### config.mk
export PLATFORM = ihp-sg13g2
export DESIGN_NAME = pipe_skid_reg
export DESIGN_NICKNAME = d
export VERILOG_FILES = /design/src/rtl/pipe_skid_reg.sv
export SDC_FILE = /design/constraint.sdc
export NUM_CORES = 1
export LEC_CHECK = 0
export ABC_CLOCK_PERIOD_IN_PS = 1100
export BUFFER_PORTS_ARGS = -buffer_cell sg13g2_buf_2
export CORE_MARGIN = 24
export CORE_UTILIZATION = 50
export CTS_CLUSTER_DIAMETER = 50
export DETAILED_ROUTE_END_ITERATION = 12
export HOLD_SLACK_MARGIN = 0.08
export PLACE_DENSITY = 0.77
export SYNTH_ARGS = -nofsm -noshare
export SYNTH_HDL_FRONTEND = slang
export SYNTH_SLANG_ARGS = --single-unit
### constraint.sdc
create_clock -name i_clk -period 1.1 [get_ports i_clk]
set_clock_uncertainty 0.05 [all_clocks]
set_input_delay 0.11 -clock i_clk [delete_from_list [all_inputs] [get_ports i_clk]]
set_output_delay 0.11 -clock i_clk [all_outputs]
set_load 0.01 [all_outputs]
### src/rtl/pipe_skid_reg.sv
// rtl/pipe_skid_reg.sv - parametrised valid/ready stage register with 2-entry skid buffer
// Backpressure is registered: o_ready depends only on held state and i_stall.
module pipe_skid_reg #(
  parameter int DATA_W              = 32,
  parameter int CTRL_W              = 8,
  parameter bit CLEAR_DATA_ON_FLUSH = 1'b0
) (
  input  logic              i_clk,
  input  logic              i_rst,
  input  logic              i_valid,
  output logic              o_ready,
  input  logic [DATA_W-1:0] i_data,
  input  logic [CTRL_W-1:0] i_ctrl,
  output logic              o_valid,
  input  logic              i_ready,
  output logic [DATA_W-1:0] o_data,
  output logic [CTRL_W-1:0] o_ctrl,
  input  logic              i_stall,
  input  logic              i_flush,
  output logic [1:0]        o_count
);

  // Encoding is {skid_valid, main_valid}.
  typedef enum logic [1:0] {
    S_EMPTY = 2'b00,
    S_ONE   = 2'b01,
    S_TWO   = 2'b11
  } state_e;

  state_e            state_q, state_d;
  logic [DATA_W-1:0] main_data_q, main_data_d;
  logic [CTRL_W-1:0] main_ctrl_q, main_ctrl_d;
  logic [DATA_W-1:0] skid_data_q, skid_data_d;
  logic [CTRL_W-1:0] skid_ctrl_q, skid_ctrl_d;
  logic [1:0]        count_q, count_d;
  logic              in_fire, out_fire;

  always_ff @(posedge i_clk) begin
    if (!i_rst) begin
      state_q     <= S_EMPTY;
      main_data_q <= '0;
      main_ctrl_q <= '0;
      skid_data_q <= '0;
      skid_ctrl_q <= '0;
      count_q     <= 2'd0;
    end else begin
      state_q     <= state_d;
      main_data_q <= main_data_d;
      main_ctrl_q <= main_ctrl_d;
      skid_data_q <= skid_data_d;
      skid_ctrl_q <= skid_ctrl_d;
      count_q     <= count_d;
    end
  end

  assign in_fire  = i_valid & o_ready;
  assign out_fire = o_valid & i_ready;

  always_comb begin
    state_d     = state_q;
    main_data_d = main_data_q;
    main_ctrl_d = main_ctrl_q;
    skid_data_d = skid_data_q;
    skid_ctrl_d = skid_ctrl_q;
    if (i_flush) begin
      // A beat accepted this cycle is dropped; one delivered this cycle already left.
      state_d     = S_EMPTY;
      main_ctrl_d = '0;
      skid_ctrl_d = '0;
      if (CLEAR_DATA_ON_FLUSH) begin
        main_data_d = '0;
        skid_data_d = '0;
      end
    end else begin
      case (state_q)
        S_EMPTY: begin
          if (in_fire) begin
            state_d     = S_ONE;
            main_data_d = i_data;
            main_ctrl_d = i_ctrl;
          end
        end
        S_ONE: begin
          if (in_fire && out_fire) begin
            main_data_d = i_data;
            main_ctrl_d = i_ctrl;
          end else if (in_fire) begin
            state_d     = S_TWO;
            skid_data_d = i_data;
            skid_ctrl_d = i_ctrl;
          end else if (out_fire) begin
            state_d = S_EMPTY;
          end
        end
        S_TWO: begin
          if (out_fire) begin
            state_d     = S_ONE;
            main_data_d = skid_data_q;
            main_ctrl_d = skid_ctrl_q;
          end
        end
        default: state_d = S_EMPTY;
      endcase
    end
  end

  always_comb begin
    case (state_d)
      S_ONE:   count_d = 2'd1;
      S_TWO:   count_d = 2'd2;
      default: count_d = 2'd0;
    endcase
  end

  always_comb begin
    o_valid = (state_q != S_EMPTY);
    o_ready = (state_q != S_TWO) & ~i_stall;
    o_data  = main_data_q;
    o_ctrl  = main_ctrl_q;
    o_count = count_q;
  end

endmodule

* Word level (Yosys, flattened, before mapping) *
Cells that the tools add are included.

operators by class
  equal/unequal tests = 8
  multiplexer cells = 16
  bitwise gates (word level) = 7
  reductions and logical operators = 9

operators by type and width
  operator            count
  $mux 32             3
  $pmux 32 s3         1
  $mux 8              3
  $pmux 8 s3          1
  $mux 2              6
  $ne 2x2->1 const B  4
  $reduce_and 4->1    2
  $pmux 2 s3          1
  $reduce_and 5->1    1
  $eq 2x1->1 const B  2
  $eq 2x2->1 const B  2
  $not 1->1           4
  $pmux 2 s2          1
  $and 1x1->1         3
  $reduce_and 3->1    1
  $reduce_bool 3->1   1
  $logic_not 2->1     1
  $reduce_bool 2->1   1
  $reduce_or 2->1     1
  $logic_and 1x1->1   1

word-level totals
  register bits = 84
  input bits = 46
  output and inout bits = 44
  word-level logic and storage cells = 46

* Logic depth before layout (Yosys ltp) *
Gate-level depths: netlist of the first run.

  depth in word-level cells = 9
  depth in mapped cells = 8
  mapped depth without buffers = 4

* Worst setup path after synthesis of the first run *
No wires, ideal clock.

  kind = register -> register
  start point = reg state_q[0]
  end point = reg main_data_q[16], in the netlist o_data[16]
  library setup time = 122 ps
  data arrival time = 1,010 ps
  required time = 928 ps
  setup slack = -82 ps
  stages on the path, launching flop included = 9
  path buffers = 4
  period minus slack after synthesis = 1,182 ps
  cells stage by stage = dfrbpq_1 buf_8 nand2b_2 buf_8 o21ai_1 buf_4 nor3_2 buf_8 mux2_1

on the way
  word-level cells in the longest chain between the ends = 6
  elaborated cells on any way between the ends = 15
  classes of those cells = eq/ne: 6; mux: 1; bitwise: 3; reduce/logical: 5

RTL lines
  item                               RTL line  text
  start: declaration                 30        state_e state_q, state_d;
  start signal: assignment           47        state_q <= state_d;
  $ne 2x2->1                         117       o_ready = (state_q != S_TWO) & ~i_stall;
  $and 1x1->1                        117
  $and 1x1->1                        56        assign in_fire = i_valid & o_ready;
  $logic_and 1x1->1                  84        if (in_fire && out_fire) begin
  $ne 2x2->1 (no source line)        --
  $reduce_and 5->1 (no source line)  --
  end signal: assignment             48        main_data_q <= main_data_d;
  end: declaration                   31        logic [DATA_W-1:0] main_data_q, main_data_d;

Parallel ways exist; a longest one is shown, timed or not.
A chain may end at the register's enable or synchronous reset.

* Worst setup path in the final report of the first run *
  start point = reg state_q[1]
  end point = reg main_data_q[30], in the netlist o_data[30]

Same word-level chain as after synthesis.

==> results_dict.tcl, run 1 <==
set metrics [dict create \
    ioPinCount 90 \
    detailroute.via_count 3765 \
    dp.cells 636 \
    number_of_max_fanout_violations_in_the_final_report 1 \
    total_leakage_power_uw 0.344 \
    crit_path_start_kind "flip-flop" \
    ys_seq_area_share_pct 52.2 \
    globalRoutemetal4Util_pct 0.350 \
    clk_root_buffer_cell "sg13g2_buf_4" \
    crit_arrival_ns 1.28 \
    grt_setup_unrepaired "yes" \
    first_global_vias 3866 \
    wirelength_per_cell_um 22.4 \
    cp.required_ns 1.26 \
    placeableCoreArea_sq_um 15200 \
    global_route.peak_usage_layer "Metal2" \
    p_total_uw 6700 \
    clk_pin_slew_worst_paths_ns 0.04 \
    dp.final_hpwl_um 12000 \
    grt_use_metal2_pct 20.0 \
    synth_top_area_share_pct 52.2 \
    antenna_found_initial 0 \
    yosys.area.top_type "sg13g2_dfrbpq_1" \
    timing.final.hold_violations 0 \
    leading_cell_type_in_the_layout_fill_and_taps_excluded "sg13g2_buf_2" \
    clkSinkCount 84 \
    cap_viol_max_count 0 \
    area_growth_pct 42.6 \
    antenna-diode-count 0 \
    run_status "finished with violations" \
    syn-mean-instance-area_sq_um 18.4 \
    worst_hold_path_type "in2reg" \
    syn-cell-area_sq_um 7880 \
    power_density_nw_per_um2 597 \
    final-max-slew-violation-count 0 \
    final.setup.tns_ns -0.0198 \
    gr-total-overflow 0 \
    min_period_over_period_pct 102 \
    clock_tree.buffer_depth 2 \
    worst_skew_pair_later_pin_latency_ns 0.33 \
    synth_seq_cells 84 \
    path_class "reg2reg" \
    htreeDepth 4 \
    dieHeight_um 174 \
    floorplan.die_area_sq_um 30100 \
    fin_cells 718 \
    metal3_track_demand_over_resource_pct 9.74 \
    postLayoutSetupSlackWorst_ns -0.0170 \
    drt_wl_total_um 16100 \
    kind_of_end_point_of_the_critical_path "flip-flop" \
    post_route_cells_drive_above_1_share_pct 21.4 \
    vias_per_cell 5.24 \
    synth_area_leaders "sg13g2_dfrbpq_1 52%, sg13g2_mux2_1 17%, sg13g2_and2_1 7.5%" \
    die-width_um 174 \
    grt_max_degree 17 \
    finish.net_count 754 \
    cts_tree "done" \
    first_iter_violations 189 \
    ys_warn_count 1 \
    hold_slack_ns 0.107 \
    port_buffers 89 \
    layout_min_cycle_time_ns 1.12 \
    setup_viol 2 \
    layout_common_cells "100 x sg13g2_buf_2, 84 x sg13g2_tiehi, 82 x sg13g2_dfrbpq_1" \
    detail_route.drc_violations 0 \
    post_synthesis_cells 427 \
    failing_checks "fanout limit, setup timing" \
    wire_length_of_the_first_global_routing_pass_um 25300 \
    synthDistinctLibCells 23 \
    start_util_pct 52.0 \
    cts-buffers-inserted 17 \
    achievable-frequency_mhz 895 \
    tightestPinTransition_ns 0.211 \
    ant_nets 0 \
    rows 32 \
    utilization_pct 74.1 \
    gpl.final_weighted_congestion 0.532 \
    max-vdd-ir-drop_mv 10.0 \
    total_routing_usage_gr_pct 7.22 \
    drt_pass1_iterations 4 \
    worst-path-max-fanout 7 \
    slew-limit-headroom_pct 91.6 \
    nWellTaps 0 \
]
[sequential cells by signal (all words and copies together) (netlist names)]
| signal | cells |
|---|---|
| o_count | 2 |
| o_ctrl | 8 |
| o_data | 32 |
| skid_ctrl_q | 8 |
| skid_data_q | 32 |
| state_q | 2 |
[area by class of cell]
class / instances / area [sq um]
flip-flops and latches: 84 / 4120
fillers: 635 / 3920
multi-input cells: 303 / 3380
repair buffers: 217 / 2660
tie cells: 84 / 610
clock buffers: 17 / 392
clock inverters: 12 / 65.3
inverters: 1 / 10.9
[kinds of logic after synthesis]
kind of cell	share of synthesized area, %
AND/OR/NAND/NOR	19.7
flip-flops	52.2
multiplexers	16.8
AO/OA/AOI/OAI	5.92
buffers and inverters	5.04
XOR/XNOR	0.184
other	0.0921
[per-layer routing]
metal	routed length, um	vias up	part of all wire (%)
Metal1	-	2013	-
Metal2	9580	1670	59
Metal3	5990	82	37
Metal4	539	0	3.3
Metal5	0	-	0
[worst max-delay path: stages, from the launching register on]
cell	delay [ns]
sg13g2_dfrbpq_2	0.24
sg13g2_buf_1	0.11
sg13g2_nor2_2	0.05
sg13g2_nor3_2	0.16
sg13g2_buf_8	0.13
sg13g2_buf_2	0.09
sg13g2_mux2_1	0.16
[Yosys cell counts, drive strengths merged]
library cell	number
a21oi	16
nand2b	11
nand2	43
dfrbpq	84
or2	1
nor3	20
tiehi	1
a22oi	2
buf	38
nand3	32
nor4	1
mux2	73
xnor2	1
o21ai	33
and2	65
inv	1
nor2	4
nor2b	1
[worst paths after layout]
| path | from | to | slack, ns | cells past startpoint |
|---|---|---|---|---|
| max | state_q[1] | o_data[30] | -0.02 | 6 |
| min | i_rst | skid_data_q[24] | 0.11 | 4 |
| min reg2reg | o_ctrl[1] | o_ctrl[1] | 0.25 | 2 |
| max reg2reg | state_q[1] | o_data[30] | -0.02 | 6 |
[power breakdown]
| group | internal [uW] | switching (uW) |
|---|---|---|
| Clock | 1130 | 810 |
| Combinational | 318 | 229 |
| Sequential | 4200 | 18.0 |
[what timing repair did]
item                                    CTS  global route
endpoints found under the setup margin   21            34
resized for setup                         3            19
cloned                                    0             0
setup buffers                             0             9
pin swaps                                 1             4
endpoints found under the hold margin    49             0
hold buffers                             44             0
[stage by stage]
step           setup slack, ns  instance area (sq um)
6_report               -0.0170                  11200
5_1_grt                -0.0698                  11200
4_1_cts                0.00182                  11000
3_5_place_dp           -0.0381                   9790
3_3_place_gp           0.00748                   9750
2_1_floorplan          -0.0820                   8480
Note: power is estimated with default switching activity, not from simulation.
==> run 2, diff against run 1 <==
==> config.mk (replaced) <==
export PLATFORM = ihp-sg13g2
export DESIGN_NAME = pipe_skid_reg
export DESIGN_NICKNAME = d
export VERILOG_FILES = /design/src/rtl/pipe_skid_reg.sv
export SDC_FILE = /design/constraint.sdc
export NUM_CORES = 1
export LEC_CHECK = 0
export ABC_CLOCK_PERIOD_IN_PS = 1430
export BUFFER_PORTS_ARGS = -buffer_cell sg13g2_buf_2
export CAP_MARGIN = 5
export CORE_MARGIN = 24
export CORE_UTILIZATION = 60
export CTS_CLUSTER_DIAMETER = 50
export DETAILED_ROUTE_END_ITERATION = 12
export HOLD_SLACK_MARGIN = 0.08
export PLACE_DENSITY = 0.87
export SYNTH_ARGS = -nofsm -noshare
export SYNTH_HDL_FRONTEND = slang
export SYNTH_SLANG_ARGS = --single-unit
==> constraint.sdc (replaced) <==
create_clock -name i_clk -period 1.43 [get_ports i_clk]
set_clock_uncertainty 0.05 [all_clocks]
set_input_delay 0.143 -clock i_clk [delete_from_list [all_inputs] [get_ports i_clk]]
set_output_delay 0.143 -clock i_clk [all_outputs]
set_load 0.01 [all_outputs]
==> run 2 against run 1 <==
Sequential share of layout area grew 2.3 points. Register-to-register slack gained 0.13 ns. Core utilization rose by 10 points. The flow finishes with violations (fanout limit). Critical path depth grew 3. Critical endpoint is now skid_data_q[24]. Global-route usage increased by 1.2 points. Worst setup slack better by 0.098 ns. Largest power group unchanged. Clock-buffer cell count stayed put. Sequential power shrank 23%. Final cell count decreased by 3.1%.
==> results_dict.tcl, run 2 (synthesis gave the netlist of run 1 again) <==
set metrics [dict create \
    slew-limit-headroom_pct 90.9 \
    path_class "in2reg" \
    run_status "finished with violations" \
    ant_nets 0 \
    placedInstanceArea_sq_um 9380 \
    p_switching_uw 821 \
    fin_cells 696 \
    postLayoutSetupSlackWorst_ns 0.0807 \
    cts_post_setup_buffers_inserted 0 \
    total_routing_usage_gr_pct 8.43 \
    wirelength_per_cell_um 23.5 \
    placeableCoreArea_sq_um 12500 \
    total_leakage_power_uw 0.206 \
    timing.final.hold_violations 0 \
    dp.final_hpwl_um 11800 \
    multi_input_area_sq_um 3370 \
    pwr-share-clk_pct 29.3 \
    grt_max_degree 17 \
    cp.required_ns 1.58 \
    ioPinCount 90 \
    nWellTaps 0 \
    clkSinkCount 84 \
    switching_share_pct 16.0 \
    crit_path_start_kind "input pin" \
    achievable-frequency_mhz 741 \
    finish.net_count 732 \
    port_buffers 89 \
    dieHeight_um 163 \
    cp_slowest_cell "sg13g2_dlygate4sd3_1" \
    gpl.final_weighted_congestion 0.527 \
    detailroute.via_count 3737 \
    final-max-slew-violation-count 0 \
    cts_tree "done" \
    start_util_pct 62.9 \
    dp.cells 624 \
    leading_cell_type_in_the_layout_fill_and_taps_excluded "sg13g2_buf_2" \
    chain_of_cells_forming_the_critical_path "dlygate4sd3_1 -> buf_2 -> nand2b_2 -> nor4_2 -> buf_2 -> buf_1 -> buf_1 -> nand3_1 -> o21ai_1" \
    number_of_max_fanout_violations_in_the_final_report 1 \
    failing_checks "fanout limit" \
    htreeDepth 4 \
    post_route_cells_drive_above_1_share_pct 17.7 \
    tightestPinTransition_ns 0.228 \
    area_growth_pct 34.0 \
    setup.reg_to_reg.worst_slack_ns 0.11 \
    worst_hold_path_type "in2reg" \
    setup_viol 0 \
    sequentialPowerShare_pct 63.2 \
    clk_pin_slew_worst_paths_ns 0.04 \
    clock_tree.buffer_depth 2 \
    layout_common_cells "100 x sg13g2_buf_2, 84 x sg13g2_dfrbpq_1, 84 x sg13g2_tiehi" \
    vias_per_cell 5.37 \
    dp_slack_ns 0.107 \
    path_delay_family "buffers and inverters" \
    crit_arrival_ns 1.50 \
    grt_setup_unrepaired "no" \
    detailroute.wirelength.metal4_um 550 \
    power_density_nw_per_um2 486 \
    layout_min_cycle_time_ns 1.35 \
    rows 29 \
    worst-path-max-fanout 8 \
    first_iter_violations 244 \
    cts-buffers-inserted 17 \
    internal_power_consumption_uw 4310 \
    floorplan.die_area_sq_um 26400 \
    cp_num_buf_inv 5 \
    final.setup.tns_ns 0 \
    fill_cells 454 \
    max-vdd-ir-drop_mv 6.91 \
    final-seq-area_sq_um 4120 \
    die-width_um 163 \
    kind_of_end_point_of_the_critical_path "flip-flop" \
    clk_root_buffer_cell "sg13g2_buf_4" \
    min_period_over_period_pct 94.4 \
    gr-total-overflow 0 \
    metal2_length_um 9490 \
    drt_pass1_iterations 4 \
    detail_route.drc_violations 0 \
    antenna_found_initial 0 \
    wire_length_of_the_first_global_routing_pass_um 25100 \
    comb_power_share_pct 7.5 \
    cp_slowest_stage_delay_ns 0.37 \
    drt_wl_total_um 16400 \
    cap_viol_max_count 0 \
    wl_metal3_um 6310 \
    fin_area_sq_um 10600 \
    worst_skew_pair_later_pin_latency_ns 0.33 \
    antenna-diode-count 0 \
    first_global_vias 3790 \
]
==> run 2: layout make-up <==
| type | instances | area share, % |
|---|---|---|
| sequential | 84 | 39.0 |
| multi-input combinational | 303 | 31.9 |
| timing repair buffer | 195 | 18.9 |
| tie | 84 | 5.78 |
| clock buffer | 17 | 3.71 |
| clock inverter | 12 | 0.619 |
| inverter | 1 | 0.103 |
==> run 2: final timing paths <==
path         cells after the start      startpoint              end
max reg2reg                      7      state_q[0]  skid_data_q[24]
max                              9         i_ready  skid_data_q[24]
min reg2reg                      2  skid_data_q[5]   skid_data_q[5]
min                              3           i_rst       state_q[0]
==> run 2: repair_timing <==
item,4_1_cts,5_1_grt
resized for setup,0,1
endpoints found under the setup margin,0,7
endpoints found under the hold margin,48,0
hold buffers,43,0
==> run 2: metrics by stage <==
stage	total power (uW)	utilization (%)	hold WS, ns
6_report	5130	84.3	0.113
5_1_grt	5280	84.3	0.111
4_1_cts	5130	84.2	0.102
3_5_place_dp	3580	74.9	0.235
3_3_place_gp	3570	74.9	0.231
2_1_floorplan	3460	-	0.192
==> run 2: power groups by stage <==
| stage | clock network [uW] | logic [uW] | registers (uW) |
|---|---|---|---|
| global placement | 0 | 290 | 3280 |
| CTS | 1520 | 375 | 3240 |
| floorplan | 0 | 179 | 3280 |
| global route | 1620 | 418 | 3240 |
| finish | 1500 | 384 | 3240 |
| detailed placement | 0 | 300 | 3280 |
==> run 2: tightest hold or removal path, cell delays in order <==
cell,delay [ns]
sg13g2_buf_2,0.11
sg13g2_nand2b_1,0.14
sg13g2_nor2_1,0.06
==> run 2: layer usage <==
| layer | vias up | share of wire (%) | track usage, % |
|---|---|---|---|
| Metal2 | 1661 | 58 | 23.0 |
| Metal1 | 1965 | - | - |
| Metal3 | 105 | 39 | 11.9 |
| Metal5 | - | 0.098 | 0 |
| Metal4 | 6 | 3.4 | 0.189 |
==> run 3, diff against run 2 <==
--- a/config.mk
+++ b/config.mk
@@ -5,10 +5,10 @@
 export SDC_FILE = /design/constraint.sdc
 export NUM_CORES = 1
 export LEC_CHECK = 0
-export ABC_CLOCK_PERIOD_IN_PS = 1430
 export BUFFER_PORTS_ARGS = -buffer_cell sg13g2_buf_2
 export CAP_MARGIN = 5
-export CORE_MARGIN = 24
+export CORE_ASPECT_RATIO = 1.25
+export CORE_MARGIN = 20
 export CORE_UTILIZATION = 60
 export CTS_CLUSTER_DIAMETER = 50
 export DETAILED_ROUTE_END_ITERATION = 12
==> run 3 against run 2 <==
The run still ends with fanout limit unresolved. Global-route usage increased by 0.73 points. Die area down 9.4%. Core utilization shrank 0.68 points. Clock-buffer cell count is the same. Power down 0.10%. Sequential share of layout area down 0.39 points. Final cell count increased by 0.14%. Critical path depth unchanged. Via count down 1.4%. Critical path type unchanged. Critical endpoint is now skid_data_q[7]. Largest power group unchanged.
==> results_dict.tcl, run 3 (synthesis gave the netlist of run 1 again) <==
set metrics [dict create \
    cp_slowest_cell "sg13g2_dlygate4sd3_1" \
    cts_tree "done" \
    vias_per_cell 5.29 \
    dieHeight_um 168 \
    failing_checks "fanout limit" \
    min_period_over_period_pct 95.8 \
    cts_post_setup_buffers_inserted 0 \
    number_of_max_fanout_violations_in_the_final_report 1 \
    setup_viol 0 \
    crit_arrival_ns 1.53 \
    cp_num_buf_inv 5 \
    area_growth_pct 35.4 \
    clock_tree.buffer_depth 2 \
    wire_length_of_the_first_global_routing_pass_um 24500 \
    detailroute.wirelength.metal4_um 775 \
    drt_wl_total_um 15800 \
    antenna_found_initial 0 \
    placeableCoreArea_sq_um 12800 \
    cap_viol_max_count 0 \
    clk_root_buffer_cell "sg13g2_buf_4" \
    clkSinkCount 84 \
    fin_cells 697 \
    slew-limit-headroom_pct 88.7 \
    worst_skew_pair_later_pin_latency_ns 0.34 \
    grt_max_degree 17 \
    drt_pass1_iterations 4 \
    port_buffers 89 \
    cp_slowest_stage_delay_ns 0.36 \
    first_iter_violations 212 \
    final-seq-area_sq_um 4120 \
    run_status "finished with violations" \
    p_total_uw 5120 \
    layout_min_cycle_time_ns 1.37 \
    dp.cells 620 \
    htreeDepth 4 \
    layout_common_cells "100 x sg13g2_buf_2, 84 x sg13g2_dfrbpq_1, 84 x sg13g2_tiehi" \
    cp.required_ns 1.59 \
    first_global_vias 3725 \
    worst-path-max-fanout 8 \
    total_leakage_power_uw 0.214 \
    final.setup.tns_ns 0 \
    ioPinCount 90 \
    post_route_cells_drive_above_1_share_pct 18.4 \
    total_routing_usage_gr_pct 9.16 \
    detailroute.via_count 3686 \
    power_density_nw_per_um2 481 \
    fill_cells 469 \
    chain_of_cells_forming_the_critical_path "dlygate4sd3_1 -> buf_2 -> nand2b_1 -> nor4_2 -> buf_1 -> buf_8 -> buf_1 -> nand3_1 -> o21ai_1" \
    multi_input_area_sq_um 3370 \
    path_class "in2reg" \
    wirelength_per_cell_um 22.7 \
    start_util_pct 61.8 \
    kind_of_end_point_of_the_critical_path "flip-flop" \
    achievable-frequency_mhz 730 \
    nWellTaps 0 \
    rows 33 \
    timing.final.hold_violations 0 \
    tightestPinTransition_ns 0.283 \
    grt_setup_unrepaired "no" \
    worst_hold_path_type "in2reg" \
    gpl.final_weighted_congestion 0.508 \
    floorplan.die_area_sq_um 24000 \
    max-vdd-ir-drop_mv 5.31 \
    antenna-diode-count 0 \
    leading_cell_type_in_the_layout_fill_and_taps_excluded "sg13g2_buf_2" \
    dp.final_hpwl_um 11300 \
    path_delay_family "buffers and inverters" \
    gr-total-overflow 0 \
    metal2_length_um 9330 \
    clk_pin_slew_worst_paths_ns 0.03 \
    die-width_um 142 \
    final-max-slew-violation-count 0 \
    crit_path_start_kind "input pin" \
    cts-buffers-inserted 17 \
    ant_nets 0 \
    wl_metal3_um 5700 \
    timing.critical_path.mode_cell "sg13g2_buf_1" \
    detail_route.drc_violations 0 \
    finish.net_count 733 \
]
[run 3: cell types whose count changed in the layout (fill, tap and decap cells not counted), sizes merged]
cell and change:
buf -4, dlygate4sd3 +5
[run 3: final timing paths]
path / from / endpoint / slack [ns] / depth (start not counted)
hold / removal: i_valid / skid_ctrl_q[7] / 0.12 / 5
hold reg to reg: skid_data_q[3] / skid_data_q[3] / 0.24 / 2
setup reg to reg: state_q[0] / skid_data_q[7] / 0.09 / 7
setup / recovery: i_stall / skid_data_q[7] / 0.06 / 9
[run 3: worst register-to-register path, stage delays in order, from the launching register on]
cell,delay [ns]
sg13g2_dfrbpq_1,0.26
sg13g2_nand2b_2,0.14
sg13g2_nor4_2,0.16
sg13g2_buf_1,0.15
sg13g2_buf_8,0.10
sg13g2_buf_1,0.16
sg13g2_nand3_1,0.14
sg13g2_o21ai_1,0.05
[run 3: per-stage QoR]
step	setup slack (ns)	utilization (%)	hold WS (ns)	cell area (sq um)
floorplan	0.248	-	0.192	8480
finish	0.0594	83.6	0.125	10700
global route	0.00566	83.6	0.116	10700
CTS	0.0106	83.5	0.0900	10700
detailed placement	0.0266	73.8	0.236	9410
global placement	0.0958	73.7	0.231	9400
[run 3: what timing repair did]
| action | CTS | global route |
|---|---|---|
| hold buffers | 48 | 1 |
| gates resized for setup | 0 | 1 |
| setup endpoints to repair | 0 | 19 |
| endpoints found under the hold margin | 47 | 3 |
[run 3: routing by layer]
layer,part of all wire (%),track usage [%],up-vias
Metal4,4.9,0.153,0
Metal1,-,-,1965
Metal3,36,11.2,120
Metal2,59,27.0,1601
Metal5,0,0,-
[run 3: where the power goes]
group / internal, uW / switching, uW
registers: 3230 / 14.9
logic: 219 / 174
clock network: 869 / 620
total: 4320 / 808
[run 3: final cells by class]
| cell class | count | area share (%) |
|---|---|---|
| inverter | 1 | 0.102 |
| clock inverter | 12 | 0.613 |
| tie | 84 | 5.72 |
| clock buffer | 17 | 3.68 |
| timing repair buffer | 196 | 19.7 |
| multi-input combinational | 303 | 31.6 |
| sequential | 84 | 38.6 |
